$ cat src/rtl/hazard_stall_ctrl.sv
// Pipeline hazard/stall sequencer: detects RAW/load-use hazards, handles taken
// redirects, memory stalls and HALT, and counts stall cycles and redirects.
module hazard_stall_ctrl #(
  parameter int unsigned FORWARDING   = 1,
  parameter int unsigned FLUSH_CYCLES = 1,
  parameter int unsigned CNT_W        = 16
) (
  input  logic             clk,
  input  logic             rst,
  input  logic             rs_valid,
  input  logic [2:0]       rs_sel,
  input  logic             rt_valid,
  input  logic [2:0]       rt_sel,
  input  logic             de_reg_write_en,
  input  logic [2:0]       de_write_reg_sel,
  input  logic             de_mem_read,
  input  logic             em_reg_write_en,
  input  logic [2:0]       em_write_reg_sel,
  input  logic             branch_taken_ex,
  input  logic             halt_ex,
  input  logic             imem_stall,
  input  logic             dmem_stall,
  output logic             stall_PC,
  output logic             stall_FD,
  output logic             flush_FD,
  output logic             insert_NOP,
  output logic             freeze_DE,
  output logic [CNT_W-1:0] stall_cnt,
  output logic [CNT_W-1:0] flush_cnt
);

  localparam int unsigned    FC_W    = 2;
  localparam logic [FC_W-1:0] FC_LOAD = FC_W'(FLUSH_CYCLES - 1);

  typedef enum logic [1:0] {
    S_RUN    = 2'd0,
    S_FLUSH  = 2'd1,
    S_FREEZE = 2'd2,
    S_HALT   = 2'd3
  } state_e;

  state_e           state_q, state_d, eff_state;
  logic             ret_flush_q, ret_flush_d;
  logic [FC_W-1:0]  fcnt_q, fcnt_d;
  logic [CNT_W-1:0] stall_cnt_q, flush_cnt_q;
  logic             flush_inc;
  logic             stall_inc;
  logic             lu, raw;

  function automatic logic src_match(input logic [2:0] r);
    return (rs_valid && (rs_sel == r)) || (rt_valid && (rt_sel == r));
  endfunction

  // Hazard detection; Writeback producer is covered by write-through regfile
  always_comb begin
    lu  = de_reg_write_en && de_mem_read && src_match(de_write_reg_sel);
    raw = (FORWARDING != 0) ? lu
        : ((de_reg_write_en && src_match(de_write_reg_sel)) ||
           (em_reg_write_en && src_match(em_write_reg_sel)));
  end

  // Releasing FREEZE behaves as the saved state within the same cycle
  assign eff_state = ((state_q == S_FREEZE) && !dmem_stall)
                   ? (ret_flush_q ? S_FLUSH : S_RUN) : state_q;

  always_ff @(posedge clk or negedge rst) begin
    if (!rst) begin
      state_q     <= S_RUN;
      ret_flush_q <= 1'b0;
      fcnt_q      <= '0;
    end else begin
      state_q     <= state_d;
      ret_flush_q <= ret_flush_d;
      fcnt_q      <= fcnt_d;
    end
  end

  always_comb begin
    state_d     = state_q;
    ret_flush_d = ret_flush_q;
    fcnt_d      = fcnt_q;
    flush_inc   = 1'b0;
    case (eff_state)
      S_RUN: begin
        state_d = S_RUN;
        if (dmem_stall) begin
          state_d     = S_FREEZE;
          ret_flush_d = 1'b0;
        end else if (halt_ex) begin
          state_d = S_HALT;
        end else if (branch_taken_ex) begin
          flush_inc = 1'b1;
          if (FLUSH_CYCLES > 1) begin
            fcnt_d  = FC_LOAD;
            state_d = S_FLUSH;
          end
        end
      end
      S_FLUSH: begin
        if (dmem_stall) begin
          state_d     = S_FREEZE;
          ret_flush_d = 1'b1;
        end else begin
          fcnt_d  = fcnt_q - FC_W'(1);
          state_d = (fcnt_q == FC_W'(1)) ? S_RUN : S_FLUSH;
        end
      end
      S_FREEZE: state_d = S_FREEZE;
      S_HALT:   state_d = S_HALT;
    endcase
  end

  always_comb begin
    stall_PC   = 1'b0;
    stall_FD   = 1'b0;
    flush_FD   = 1'b0;
    insert_NOP = 1'b0;
    freeze_DE  = 1'b0;
    if (rst) begin
      case (eff_state)
        S_RUN: begin
          if (dmem_stall) begin
            stall_PC  = 1'b1;
            stall_FD  = 1'b1;
            freeze_DE = 1'b1;
          end else if (halt_ex) begin
            stall_PC   = 1'b1;
            flush_FD   = 1'b1;
            insert_NOP = 1'b1;
          end else if (branch_taken_ex) begin
            flush_FD   = 1'b1;
            insert_NOP = 1'b1;
          end else if (raw) begin
            stall_PC   = 1'b1;
            stall_FD   = 1'b1;
            insert_NOP = 1'b1;
          end else if (imem_stall) begin
            stall_PC = 1'b1;
            flush_FD = 1'b1;
          end
        end
        S_FLUSH: begin
          if (dmem_stall) begin
            stall_PC  = 1'b1;
            stall_FD  = 1'b1;
            freeze_DE = 1'b1;
          end else begin
            flush_FD   = 1'b1;
            insert_NOP = 1'b1;
          end
        end
        S_FREEZE: begin
          stall_PC  = 1'b1;
          stall_FD  = 1'b1;
          freeze_DE = 1'b1;
        end
        S_HALT: begin
          stall_PC   = 1'b1;
          flush_FD   = 1'b1;
          insert_NOP = 1'b1;
        end
      endcase
    end
  end

  // HALT holds the PC but is not a counted stall
  assign stall_inc = stall_PC && (eff_state != S_HALT);

  always_ff @(posedge clk or negedge rst) begin
    if (!rst) begin
      stall_cnt_q <= '0;
      flush_cnt_q <= '0;
    end else begin
      if (stall_inc && (stall_cnt_q != {CNT_W{1'b1}}))
        stall_cnt_q <= stall_cnt_q + CNT_W'(1);
      if (flush_inc && (flush_cnt_q != {CNT_W{1'b1}}))
        flush_cnt_q <= flush_cnt_q + CNT_W'(1);
    end
  end

  assign stall_cnt = stall_cnt_q;
  assign flush_cnt = flush_cnt_q;

endmodule

$ cat config.mk
export PLATFORM = asap7
export DESIGN_NAME = hazard_stall_ctrl
export DESIGN_NICKNAME = d
export VERILOG_FILES = /design/src/rtl/hazard_stall_ctrl.sv
export SDC_FILE = /design/constraint.sdc
export NUM_CORES = 1
export LEC_CHECK = 0
export ABC_AREA = 1
export BUFFER_PORTS_ARGS = -buffer_cell BUFx3_ASAP7_75t_R
export CAP_MARGIN = 20
export CORE_UTILIZATION = 50
export CORNER = BC
export DETAILED_ROUTE_END_ITERATION = 10
export GPL_ROUTABILITY_DRIVEN = 1
export PLACE_DENSITY = 0.77
export REMOVE_ABC_BUFFERS = 1
export SKIP_LAST_GASP = 1
export SLEW_MARGIN = 30
export SYNTH_ARGS = -nofsm -noshare
export SYNTH_HDL_FRONTEND = slang
export SYNTH_SLANG_ARGS = --single-unit
$ cat constraint.sdc
# times in ps, capacitances in fF
create_clock -name clk -period 321 [get_ports clk]
set_input_delay 64.2 -clock clk [delete_from_list [all_inputs] [get_ports clk]]
set_output_delay 64.2 -clock clk [all_outputs]
set_load 3 [all_outputs]
=== Yosys cells after proc, flatten, opt, wreduce, memory -nomap -nowiden ===
Cells that the tools add are included.

* Multipliers: 0
* Bitwise gates (word level): 1
* Add/subtract/negate cells: 3
* Shifts and indexed selects: 0
* Eq/ne operators: 12
* Divide/modulo/power cells: 0
* Reduce and logical (&&, ||, !) cells: 16
* Muxes and demuxes: 42
* Magnitude comparators: 0

{| class="wikitable"
|+ Operator list
! kind !! number
|-
| $add 16x1->16 const B || 2
|-
| $ne 16x16->1 const B || 2
|-
| $mux 1 || 31
|-
| $pmux 1 s3 || 4
|-
| $logic_and 1x1->1 || 8
|-
| $mux 2 || 4
|-
| $pmux 2 s4 || 1
|-
| $eq 2x2->1 const B || 3
|-
| $eq 3x3->1 || 2
|-
| $ne 2x2->1 const B || 3
|-
| $eq 2x1->1 const B || 2
|-
| $pmux 1 s2 || 2
|-
| $reduce_or 2->1 || 2
|-
| $reduce_and 3->1 || 1
|-
| $logic_not 2->1 || 1
|-
| $reduce_and 2->1 || 1
|-
| $reduce_bool 2->1 || 1
|-
| $sub 2x1->2 const B || 1
|-
| $logic_not 1->1 || 1
|-
| $logic_or 1x1->1 || 1
|-
| $not 1->1 || 1
|}

* Bits in latches: 0
* ROM bits: 0
* Bits in registers: 37
* Logic and storage cells: 79
* Bits in writable memories: 0
* Memories kept: 0
* Output and inout bits: 37
* Input port bits: 23

=== Longest topological paths before layout ===
Gate-level depths: netlist of the first run.

* Word-level depth: 12
* Mapped depth: 12
* Mapped depth without buffers: 11

=== Least setup slack after synthesis of the first run ===
No wires, ideal clock.

* Path kind: flip-flop to flip-flop
* Start: reg flush_cnt_q[0], in the netlist flush_cnt[0]
* End: reg flush_cnt_q[10], in the netlist flush_cnt[10]
* Data required time: 306.0 ps
* Path buffers: 2
* Stages on the path, launching flop included: 13
* Arrival: 225.0 ps
* Period minus slack after synthesis: 240.0 ps
* Setup time: 15.0 ps
* Slack: 81.0 ps
* Cell sequence: DFFASRHQNx1 > NOR2x2 > NAND2x2 > NOR2x2 > NAND2x2 > NOR2x2 > NAND2x2 > NOR3x2 > NAND2x2 > OAI21x1 > BUFx6f > BUFx12f > OAI21x1

* Longest elaborated chain between the ends: 2
* Elaborated cells on any way between the ends: 3
* Those cells by class: 1 x add/sub; 1 x eq/ne; 1 x reduce/logical

{| class="wikitable"
|+ RTL lines
! what !! RTL line !! text
|-
| start, declared || 45 || <nowiki>logic [CNT_W-1:0] stall_cnt_q, flush_cnt_q;</nowiki>
|-
| start signal, assigned || 177 || <nowiki>flush_cnt_q <= flush_cnt_q + CNT_W'(1);</nowiki>
|-
| branches (longest 2 deep; another with $add 16x1->16) || -- ||
|}

Several ways; the timed one is not identified.
A chain may end at the register's enable or synchronous reset.

=== Worst setup path after layout of the first run ===
* Start: reg state_q[1]
* End: out flush_FD

* Longest elaborated chain between the ends: 6
* Elaborated cells on any way between the ends: 8
* Those cells by class: 3 x eq/ne; 3 x mux; 2 x reduce/logical

{| class="wikitable"
|+ RTL lines
! what !! RTL line !! text
|-
| start, declared || 42 || <nowiki>state_e state_q, state_d, eff_state;</nowiki>
|-
| start signal, assigned || 72 || <nowiki>state_q <= state_d;</nowiki>
|-
| $eq 2x2->1 || 63 || <nowiki>assign eff_state = ((state_q == S_FREEZE) && !dmem_stall)</nowiki>
|-
| $logic_and 1x1->1 || 63 ||
|-
| $mux 2 * || 64 || <nowiki>? (ret_flush_q ? S_FLUSH : S_RUN) : state_q;</nowiki>
|-
| $eq 2x2->1, or another cell as far along || 120 || <nowiki>case (eff_state)</nowiki>
|-
| $pmux 1 s3 * || 120 ||
|-
| $mux 1 * || 119 || <nowiki>if (rst) begin</nowiki>
|-
| end, declared || 25 || <nowiki>output logic flush_FD,</nowiki>
|}

Mark *: on every way between the ends. The rest lies on a longest branch, timed or not.

==> results.cfg, run 1 <==
[pwr]
p_per_area_nw_per_um2 = 12500
combPwrFrac_pct = 49.0
swShare_pct = 42.7
p_leak_nw = 26.5
p_seq_share_pct = 34.2
p_switching_mw = 0.250
p_int_mw = 0.336
finalPower_mw = 0.587
p_clk_share_pct = 16.8
peakVddDrop_mv = 2.76

[floorplanning]
io_pins = 60
die_h_um = 10.8
initial_utilization_pct = 51.1
rows = 32
die-area_um2 = 116
die_x_um = 10.8
coreArea_um2 = 75.1

[synth]
netlist_instances = 264
syn_area_um2 = 38.4
ys_seq_elements = 37
syn_avg_cell_area_um2 = 0.145
synthArstFlopShare_pct = 100
ys_types = 30
ys_warn_count = 1
synth_top_area_share_pct = 36.5
synth-main-ff-cell = DFFASRHQNx1
yosys-top-cells-area = DFFASRHQNx1 37%, XOR2x2 14%, OAI21x1 14%
yosysSeqAreaShare_pct = 36.5
synth_top_cell_by_area = DFFASRHQNx1
ys_top_cells_by_count = 45 x INVx1, 45 x OAI21x1, 37 x DFFASRHQNx1, 34 x XOR2x2, 25 x NAND2x1

[cts]
clock_latency_ps = 39
cts_tree = built
cts_hold_buffers = 0
ctsResizeCount = 0
clock-sinks = 37
cts_setup_buffers = 0
cts_max_path_buffers = 2
cts_max_level = 2
path_clk_slew_ps = 24
cts_buffers = 5
cts_root_buf = BUFx2

[job]
cap_viol_max_count = 0

[sta]
rsz0062_at_grt = false
fin_setup_tns_ps = 0
skew_ps = 3.85
setup_violations = 0
fin_ws_ps = 41.5
slew_headroom_pct = 74.9
fmax_mhz = 3580
drv_slew = 0
post-route-period-util_pct = 87.1
worstMarginPinSlew_ps = 80.3
hold_viol = 0
period_needed_ps = 280

[critical_path]
cpMaxStageDelayCell = DFFASRHQNx1
timing.rr.end = flush_cnt[4]
crit_fanout = 5
end_kind = primary output
critPathTopFamily = compound AO/OA/AOI/OAI gates
cp_slowest_stage_delay_ps = 57
start_kind = flop
required_ps = 257
arrival_ps = 215
critPathBufInv = 1
critPathKind = flop to primary output
reg2reg_slack_ps = 51
rr_worst_depth = 12
r2r-start = flush_cnt[0]
path_cells = OA21x2, AO21x1, AND3x1, NAND2x1, OA211x2, BUFx3

[global_routing]
grt_max_degree = 38
gr-total-overflow = 0
grt_use_total_pct = 7.09
grt_pass1_vias = 2453
grt_pass1_wl_um = 1050

[routing]
drtAntennaViolNets = 0
finalWirelength_um = 620
first_iter_violations = 47
vias = 2496
post_drt_wl_per_cell_um = 1.46
drt_first_pass_iters = 2
drc_errors = 0
viasPerCell = 5.86

[final_layout]
area_growth_pct = 22.3
nets = 384
final_area_um2 = 47.0
fillCellCount = 432
drive_gt1_share_pct = 36.5
diodes = 0

[place]
place_ws_ps = 55.5
portBuffers = 55
finalWeightedCongestion = 0.535
dpl_cell_area_um2 = 46.3
hpwl_um = 495

[hold_path]
whs_path_depth = 1
hold_end = fcnt_q[1]
hold_class = flop to flop
hold_start = fcnt_q[1]

[outcome]
status = completed
==> sequential cells by signal (all words and copies together), names as in the netlist <==
name,cells
flush_cnt,16
stall_cnt,16
state_q,2
ret_flush_q,1
fcnt_q,2
==> layout by cell type, fill, tap and decap left out, drive strengths merged, types with 2 or more instances in the layout <==
| cell | n |
|---|---|
| BUF | 67 |
| INV | 48 |
| OAI21 | 45 |
| DFFASRHQN | 37 |
| TIEHI | 37 |
| XOR2 | 34 |
| NAND2 | 32 |
| NOR2 | 21 |
| AND3 | 6 |
| NAND3 | 6 |
| AND2 | 5 |
| NOR3 | 5 |
| AOI21 | 4 |
| AO21 | 3 |
| XNOR2 | 3 |
| OA21 | 2 |
| AND4 | 2 |
==> area by class of cell <==
type	instances	area [um^2]	share of cell area, %
multi-input cells	173	21.4	45.5
flip-flops and latches	37	14.0	29.9
clock inverters	1	0.0729	0.155
well taps	64	1.87	3.97
clock buffers	7	0.612	1.30
inverters	47	2.08	4.44
repair buffers	60	5.31	11.3
tie cells	37	1.62	3.45
==> cells by family after synthesis <==
group	Yosys count	share of synthesized area, %
other	1	0.114
AO/OA/AOI/OAI	57	17.2
XOR/XNOR	37	15.5
flip-flops	37	36.5
AND/OR/NAND/NOR	79	23.1
buffers and inverters	53	7.67
==> stage by stage <==
stage                     util, %  std cells  hold WS [ps]
after global routing         62.5        426          38.0
after detailed placement     61.6        418          38.9
after floorplan                 -        294          37.1
final                        62.5        426          39.1
after global placement       61.6        418          38.5
after CTS                    62.5        426          39.1
==> metal layers <==
metal | wire, um | up-vias | GRT usage (%)
M7 | 0 | - | 0
M6 | 0 | 0 | 0
M5 | 37 | 0 | 3.39
M4 | 48 | 45 | 2.37
M3 | 327 | 104 | 14.7
M2 | 206 | 1372 | 14.2
M1 | - | 975 | -
==> how the worst max path moves through the flow <==
stage                   endpoint  slack, ps  depth (start not counted)    startpoint
finish                  flush_FD         41                          6    state_q[1]
detailed placement  flush_cnt[6]         56                         12  flush_cnt[0]
global placement    flush_cnt[5]         58                         12  flush_cnt[0]
global route            flush_FD         36                          6    state_q[1]
CTS                     flush_FD         42                          6    state_q[1]
floorplan           flush_cnt[0]         17                         10  flush_cnt[0]
==> power groups by stage <==
stage | clock network, mW | logic [mW] | registers [mW]
after floorplan | 0 | 0.225 | 0.202
after detailed placement | 0 | 0.289 | 0.205
final | 0.0986 | 0.287 | 0.201
after global placement | 0 | 0.286 | 0.205
after global routing | 0.105 | 0.300 | 0.203
after CTS | 0.101 | 0.289 | 0.201
(Power assumes the default switching activity.)
==> run 2, diff against run 1 <==
- clock period: 321 -> 290 ps (I/O delays scaled with it)
==> results.cfg, run 2 (synthesis gave the netlist of run 1 again) <==
[floorplanning]
io_pins = 60
rows = 32
coreArea_um2 = 75.1
initial_utilization_pct = 51.1
die_h_um = 10.8
die-area_um2 = 116
die_x_um = 10.8

[routing]
post_drt_wl_per_cell_um = 1.45
drt_first_pass_iters = 2
vias = 2481
viasPerCell = 5.84
first_iter_violations = 42
drtAntennaViolNets = 0
finalWirelength_um = 616
drc_errors = 0

[final_layout]
layout.cells.most_common = BUFx3
diodes = 0
final_cell_mix = 58 x BUFx3, 45 x INVx1, 45 x OAI21x1
final_area_um2 = 47.1
nets = 383
area_growth_pct = 22.7
drive_gt1_share_pct = 36.3

[place]
finalWeightedCongestion = 0.536
portBuffers = 55
dpl_cell_area_um2 = 46.2
hpwl_um = 498

[hold_path]
hold_class = input pin to flop
hold_start = halt_ex
hold_end = state_q[1]
whs_path_depth = 2

[critical_path]
arrival_ps = 213
critPathKind = flop to primary output
reg2reg_slack_ps = 33
end_kind = primary output
critPathBufInv = 1
rr_worst_depth = 12
start_kind = flop
cpMaxStageDelayCell = DFFASRHQNx1
crit_fanout = 5
cp_slowest_stage_delay_ps = 56
critPathTopFamily = compound AO/OA/AOI/OAI gates
r2r-start = flush_cnt[0]
required_ps = 232
timing.rr.end = flush_cnt[9]
path_cells = OA21x2, AO21x1, AND3x1, NAND2x1, OA211x2, BUFx3

[sta]
fin_hold_ws_ps = 33.4
rsz0062_at_grt = false
hold_viol = 0
drv_slew = 0
setup_violations = 0
skew_ps = 3.74
post-route-period-util_pct = 93.3
period_needed_ps = 271
fmax_mhz = 3690
worstMarginPinSlew_ps = 80.6
slew_headroom_pct = 74.8

[cts]
cts_root_buf = BUFx2
cts_buffers = 5
clock_latency_ps = 39
cts_max_path_buffers = 2
cts_hold_buffers = 0
clock-sinks = 37
cts_setup_buffers = 0
path_clk_slew_ps = 24
ctsResizeCount = 0
cts_max_level = 2
cts_tree = built

[job]
cap_viol_max_count = 0

[pwr]
p_per_area_nw_per_um2 = 14400
p_leak_nw = 26.6
peakVddDrop_mv = 3.07

[global_routing]
grt_pass1_wl_um = 1050
grt_max_degree = 38
grt_use_total_pct = 7.07
gr-total-overflow = 0
grt_pass1_vias = 2457

[outcome]
status = completed
==> run 2: changes by cell type in the layout (fill, tap and decap cells not counted), sizes merged <==
| cell | before | now |
|---|---|---|
| INV | 48 | 47 |
==> run 2: layer usage <==
layer | up-vias | part of all wire, % | track usage [%] | wire length, um
M1 | 972 | - | - | -
M2 | 1355 | 33 | 13.9 | 204
M3 | 104 | 53 | 15.3 | 328
M4 | 50 | 7.6 | 2.08 | 47
M5 | 0 | 5.7 | 3.13 | 35
M6 | 0 | 0 | 0 | 0
M7 | - | 0 | 0 | 0
==> run 2: worst register-to-register path: stages (launching register included) <==
cell and delay (ps):
DFFASRHQNx1 60, NOR2x2 19, NAND2x2 16, NOR2x2 12, NAND2x2 13, NOR2x2 12, NAND2x2 16, NOR3x2 20
NAND2x2 14, OAI21x1 14, BUFx3 29, NAND2x1 19, OAI21x1 9
==> run 2: area by class of cell <==
class,count,area (um^2)
flip-flops and latches,37,14.0
fillers,436,28.0
well taps,64,1.87
clock buffers,8,0.904
multi-input cells,173,21.4
inverters,47,2.08
tie cells,37,1.62
repair buffers,59,5.22
==> run 2: report_power, final <==
group	internal [mW]	switching [mW]	total, mW
clock	0.0741	0.0637	0.138
sequential	0.181	0.0419	0.223
combinational	0.146	0.171	0.317
==> run 2: how the worst max path moves through the flow <==
stage	slack [ps]	end	startpoint	cells past startpoint
2_1_floorplan	-14	flush_cnt[0]	flush_cnt[0]	10
3_3_place_gp	33	stall_cnt[0]	de_write_reg_sel[1]	11
3_5_place_dp	33	stall_cnt[0]	de_write_reg_sel[2]	11
4_1_cts	18	flush_FD	state_q[1]	6
5_1_grt	13	flush_FD	state_q[1]	6
6_report	19	flush_FD	state_q[1]	6
==> run 2: per-stage QoR <==
step / std cells / util, % / setup slack [ps] / setup TNS [ps] / power (mW)
floorplan: 294 / - / -14.2 / -15.5 / 0.472
global placement: 417 / 61.5 / 33.3 / 0 / 0.543
detailed placement: 417 / 61.5 / 33.2 / 0 / 0.547
CTS: 425 / 62.7 / 18.5 / 0 / 0.683
global route: 425 / 62.7 / 12.6 / 0 / 0.701
finish: 425 / 62.7 / 19.3 / 0 / 0.678
==> run 3, diff against run 2 <==
- CORE_ASPECT_RATIO: default -> 0.7
- CTS_CLUSTER_DIAMETER: default -> 50
==> results.cfg, run 3 (synthesis gave the netlist of run 1 again) <==
[floorplanning]
initial_utilization_pct = 52.5
rows = 26
die-area_um2 = 116
die_h_um = 9.33
coreArea_um2 = 73.2
io_pins = 60
die_x_um = 12.5

[final_layout]
fin_cells = 414
nets = 384
diodes = 0
multi_input_area_um2 = 21.4
fillCellCount = 414
post-route-util_pct = 64.0
area_growth_pct = 22.0
layout.cells.most_common = BUFx3
final_area_um2 = 46.8
drive_gt1_share_pct = 36.5
final_cell_mix = 60 x BUFx3, 45 x INVx1, 45 x OAI21x1
regArea_um2 = 14.0

[outcome]
status = completed

[routing]
post_drt_wl_per_cell_um = 1.50
viasPerCell = 5.97
vias = 2471
finalWirelength_um = 619
m3_wirelength_um = 284
drc_errors = 0
drt_first_pass_iters = 2
wl_m2_um = 245
first_iter_violations = 28
m4_length_um = 61
drtAntennaViolNets = 0

[place]
place_ws_ps = 33.8
dpl_cell_area_um2 = 45.9
finalWeightedCongestion = 0.553
place_inst = 406
hpwl_um = 496
portBuffers = 55

[critical_path]
startpoint = state_q[1]
start_kind = flop
cp_slowest_stage_delay_ps = 57
required_ps = 232
critPathKind = flop to primary output
crit_fanout = 5
end_kind = primary output
cpMaxStageDelayCell = DFFASRHQNx1
arrival_ps = 214
r2r-start = stall_cnt[0]
critPathBufInv = 1
critPathTopFamily = compound AO/OA/AOI/OAI gates
path_cells = OA21x2, AO21x1, AND3x1, NAND2x1, OA211x2, BUFx3

[cts]
cts_max_path_buffers = 2
cts_tree = built
cts_setup_buffers = 0
cts_root_buf = BUFx2
path_clk_slew_ps = 23
ctsResizeCount = 0
clock-sinks = 37
cts_hold_buffers = 0
cts_buffers = 5
cts_max_level = 2
clock_latency_ps = 39

[sta]
fin_setup_tns_ps = 0
fmax_mhz = 3680
period_needed_ps = 272
post-route-period-util_pct = 93.7
slew_headroom_pct = 73.2
rsz0062_at_grt = false
worstMarginPinSlew_ps = 85.9
setup_violations = 0
hold_viol = 0
fin_ws_ps = 18.1
skew_ps = 3.98
drv_slew = 0

[pwr]
p_per_area_nw_per_um2 = 14600
peakVddDrop_mv = 5.47
p_leak_nw = 26.7

[hold_path]
hold_class = input pin to flop
hold_start = halt_ex

[global_routing]
gr-total-overflow = 0
grt_max_degree = 38
grt_pass1_wl_um = 1030
grt_pass1_vias = 2387
grt_use_total_pct = 6.83

[job]
cap_viol_max_count = 0
==> run 3: cell types whose count changed in the layout (fill, tap and decap cells not counted), sizes merged <==
cell  before  now
BUF       67   68
==> run 3: per-layer routing <==
layer	share of wire, %	global-route usage (%)	vias up
M7	0	0	-
M6	0	0	0
M5	4.5	2.48	0
M4	9.9	3.08	42
M3	46	12.3	123
M2	40	15.9	1331
M1	-	-	975
==> run 3: final cells by class <==
class / count / share of cell area (%)
multi-input combinational: 173 / 45.7
sequential: 37 / 30.0
timing repair buffer: 60 / 11.2
inverter: 47 / 4.45
tie: 37 / 3.46
tap: 52 / 3.24
clock buffer: 8 / 2.02
==> run 3: worst paths after layout <==
| check | slack [ps] | cells past startpoint | to |
|---|---|---|---|
| max in group asynchronous | 228 | 2 | stall_cnt[14] |
| min | 34 | 2 | state_q[1] |
| max | 18 | 6 | flush_FD |
| min in group asynchronous | 38 | 2 | ret_flush_q |
| max reg2reg | 34 | 8 | stall_cnt[0] |
| min reg2reg | 39 | 1 | fcnt_q[1] |
==> run 3: stage by stage <==
step / hold slack [ps] / power, mW
finish: 33.5 / 0.682
global route: 31.5 / 0.704
CTS: 32.3 / 0.686
detailed placement: 39.0 / 0.547
global placement: 38.5 / 0.543
floorplan: 37.1 / 0.472
==> run 3: worst reg2reg max path, delay by kind of cell (launching register included) <==
kind / cells / stage delay [ps]
AND/OR/NAND/NOR: 7 / 151
XOR/XNOR: 1 / 36
flip-flops: 1 / 60
==> run 3: where the power goes <==
group          internal [mW]  switching [mW]
registers              0.181          0.0414
logic                  0.146           0.171
clock network         0.0774          0.0646
total                  0.404           0.277
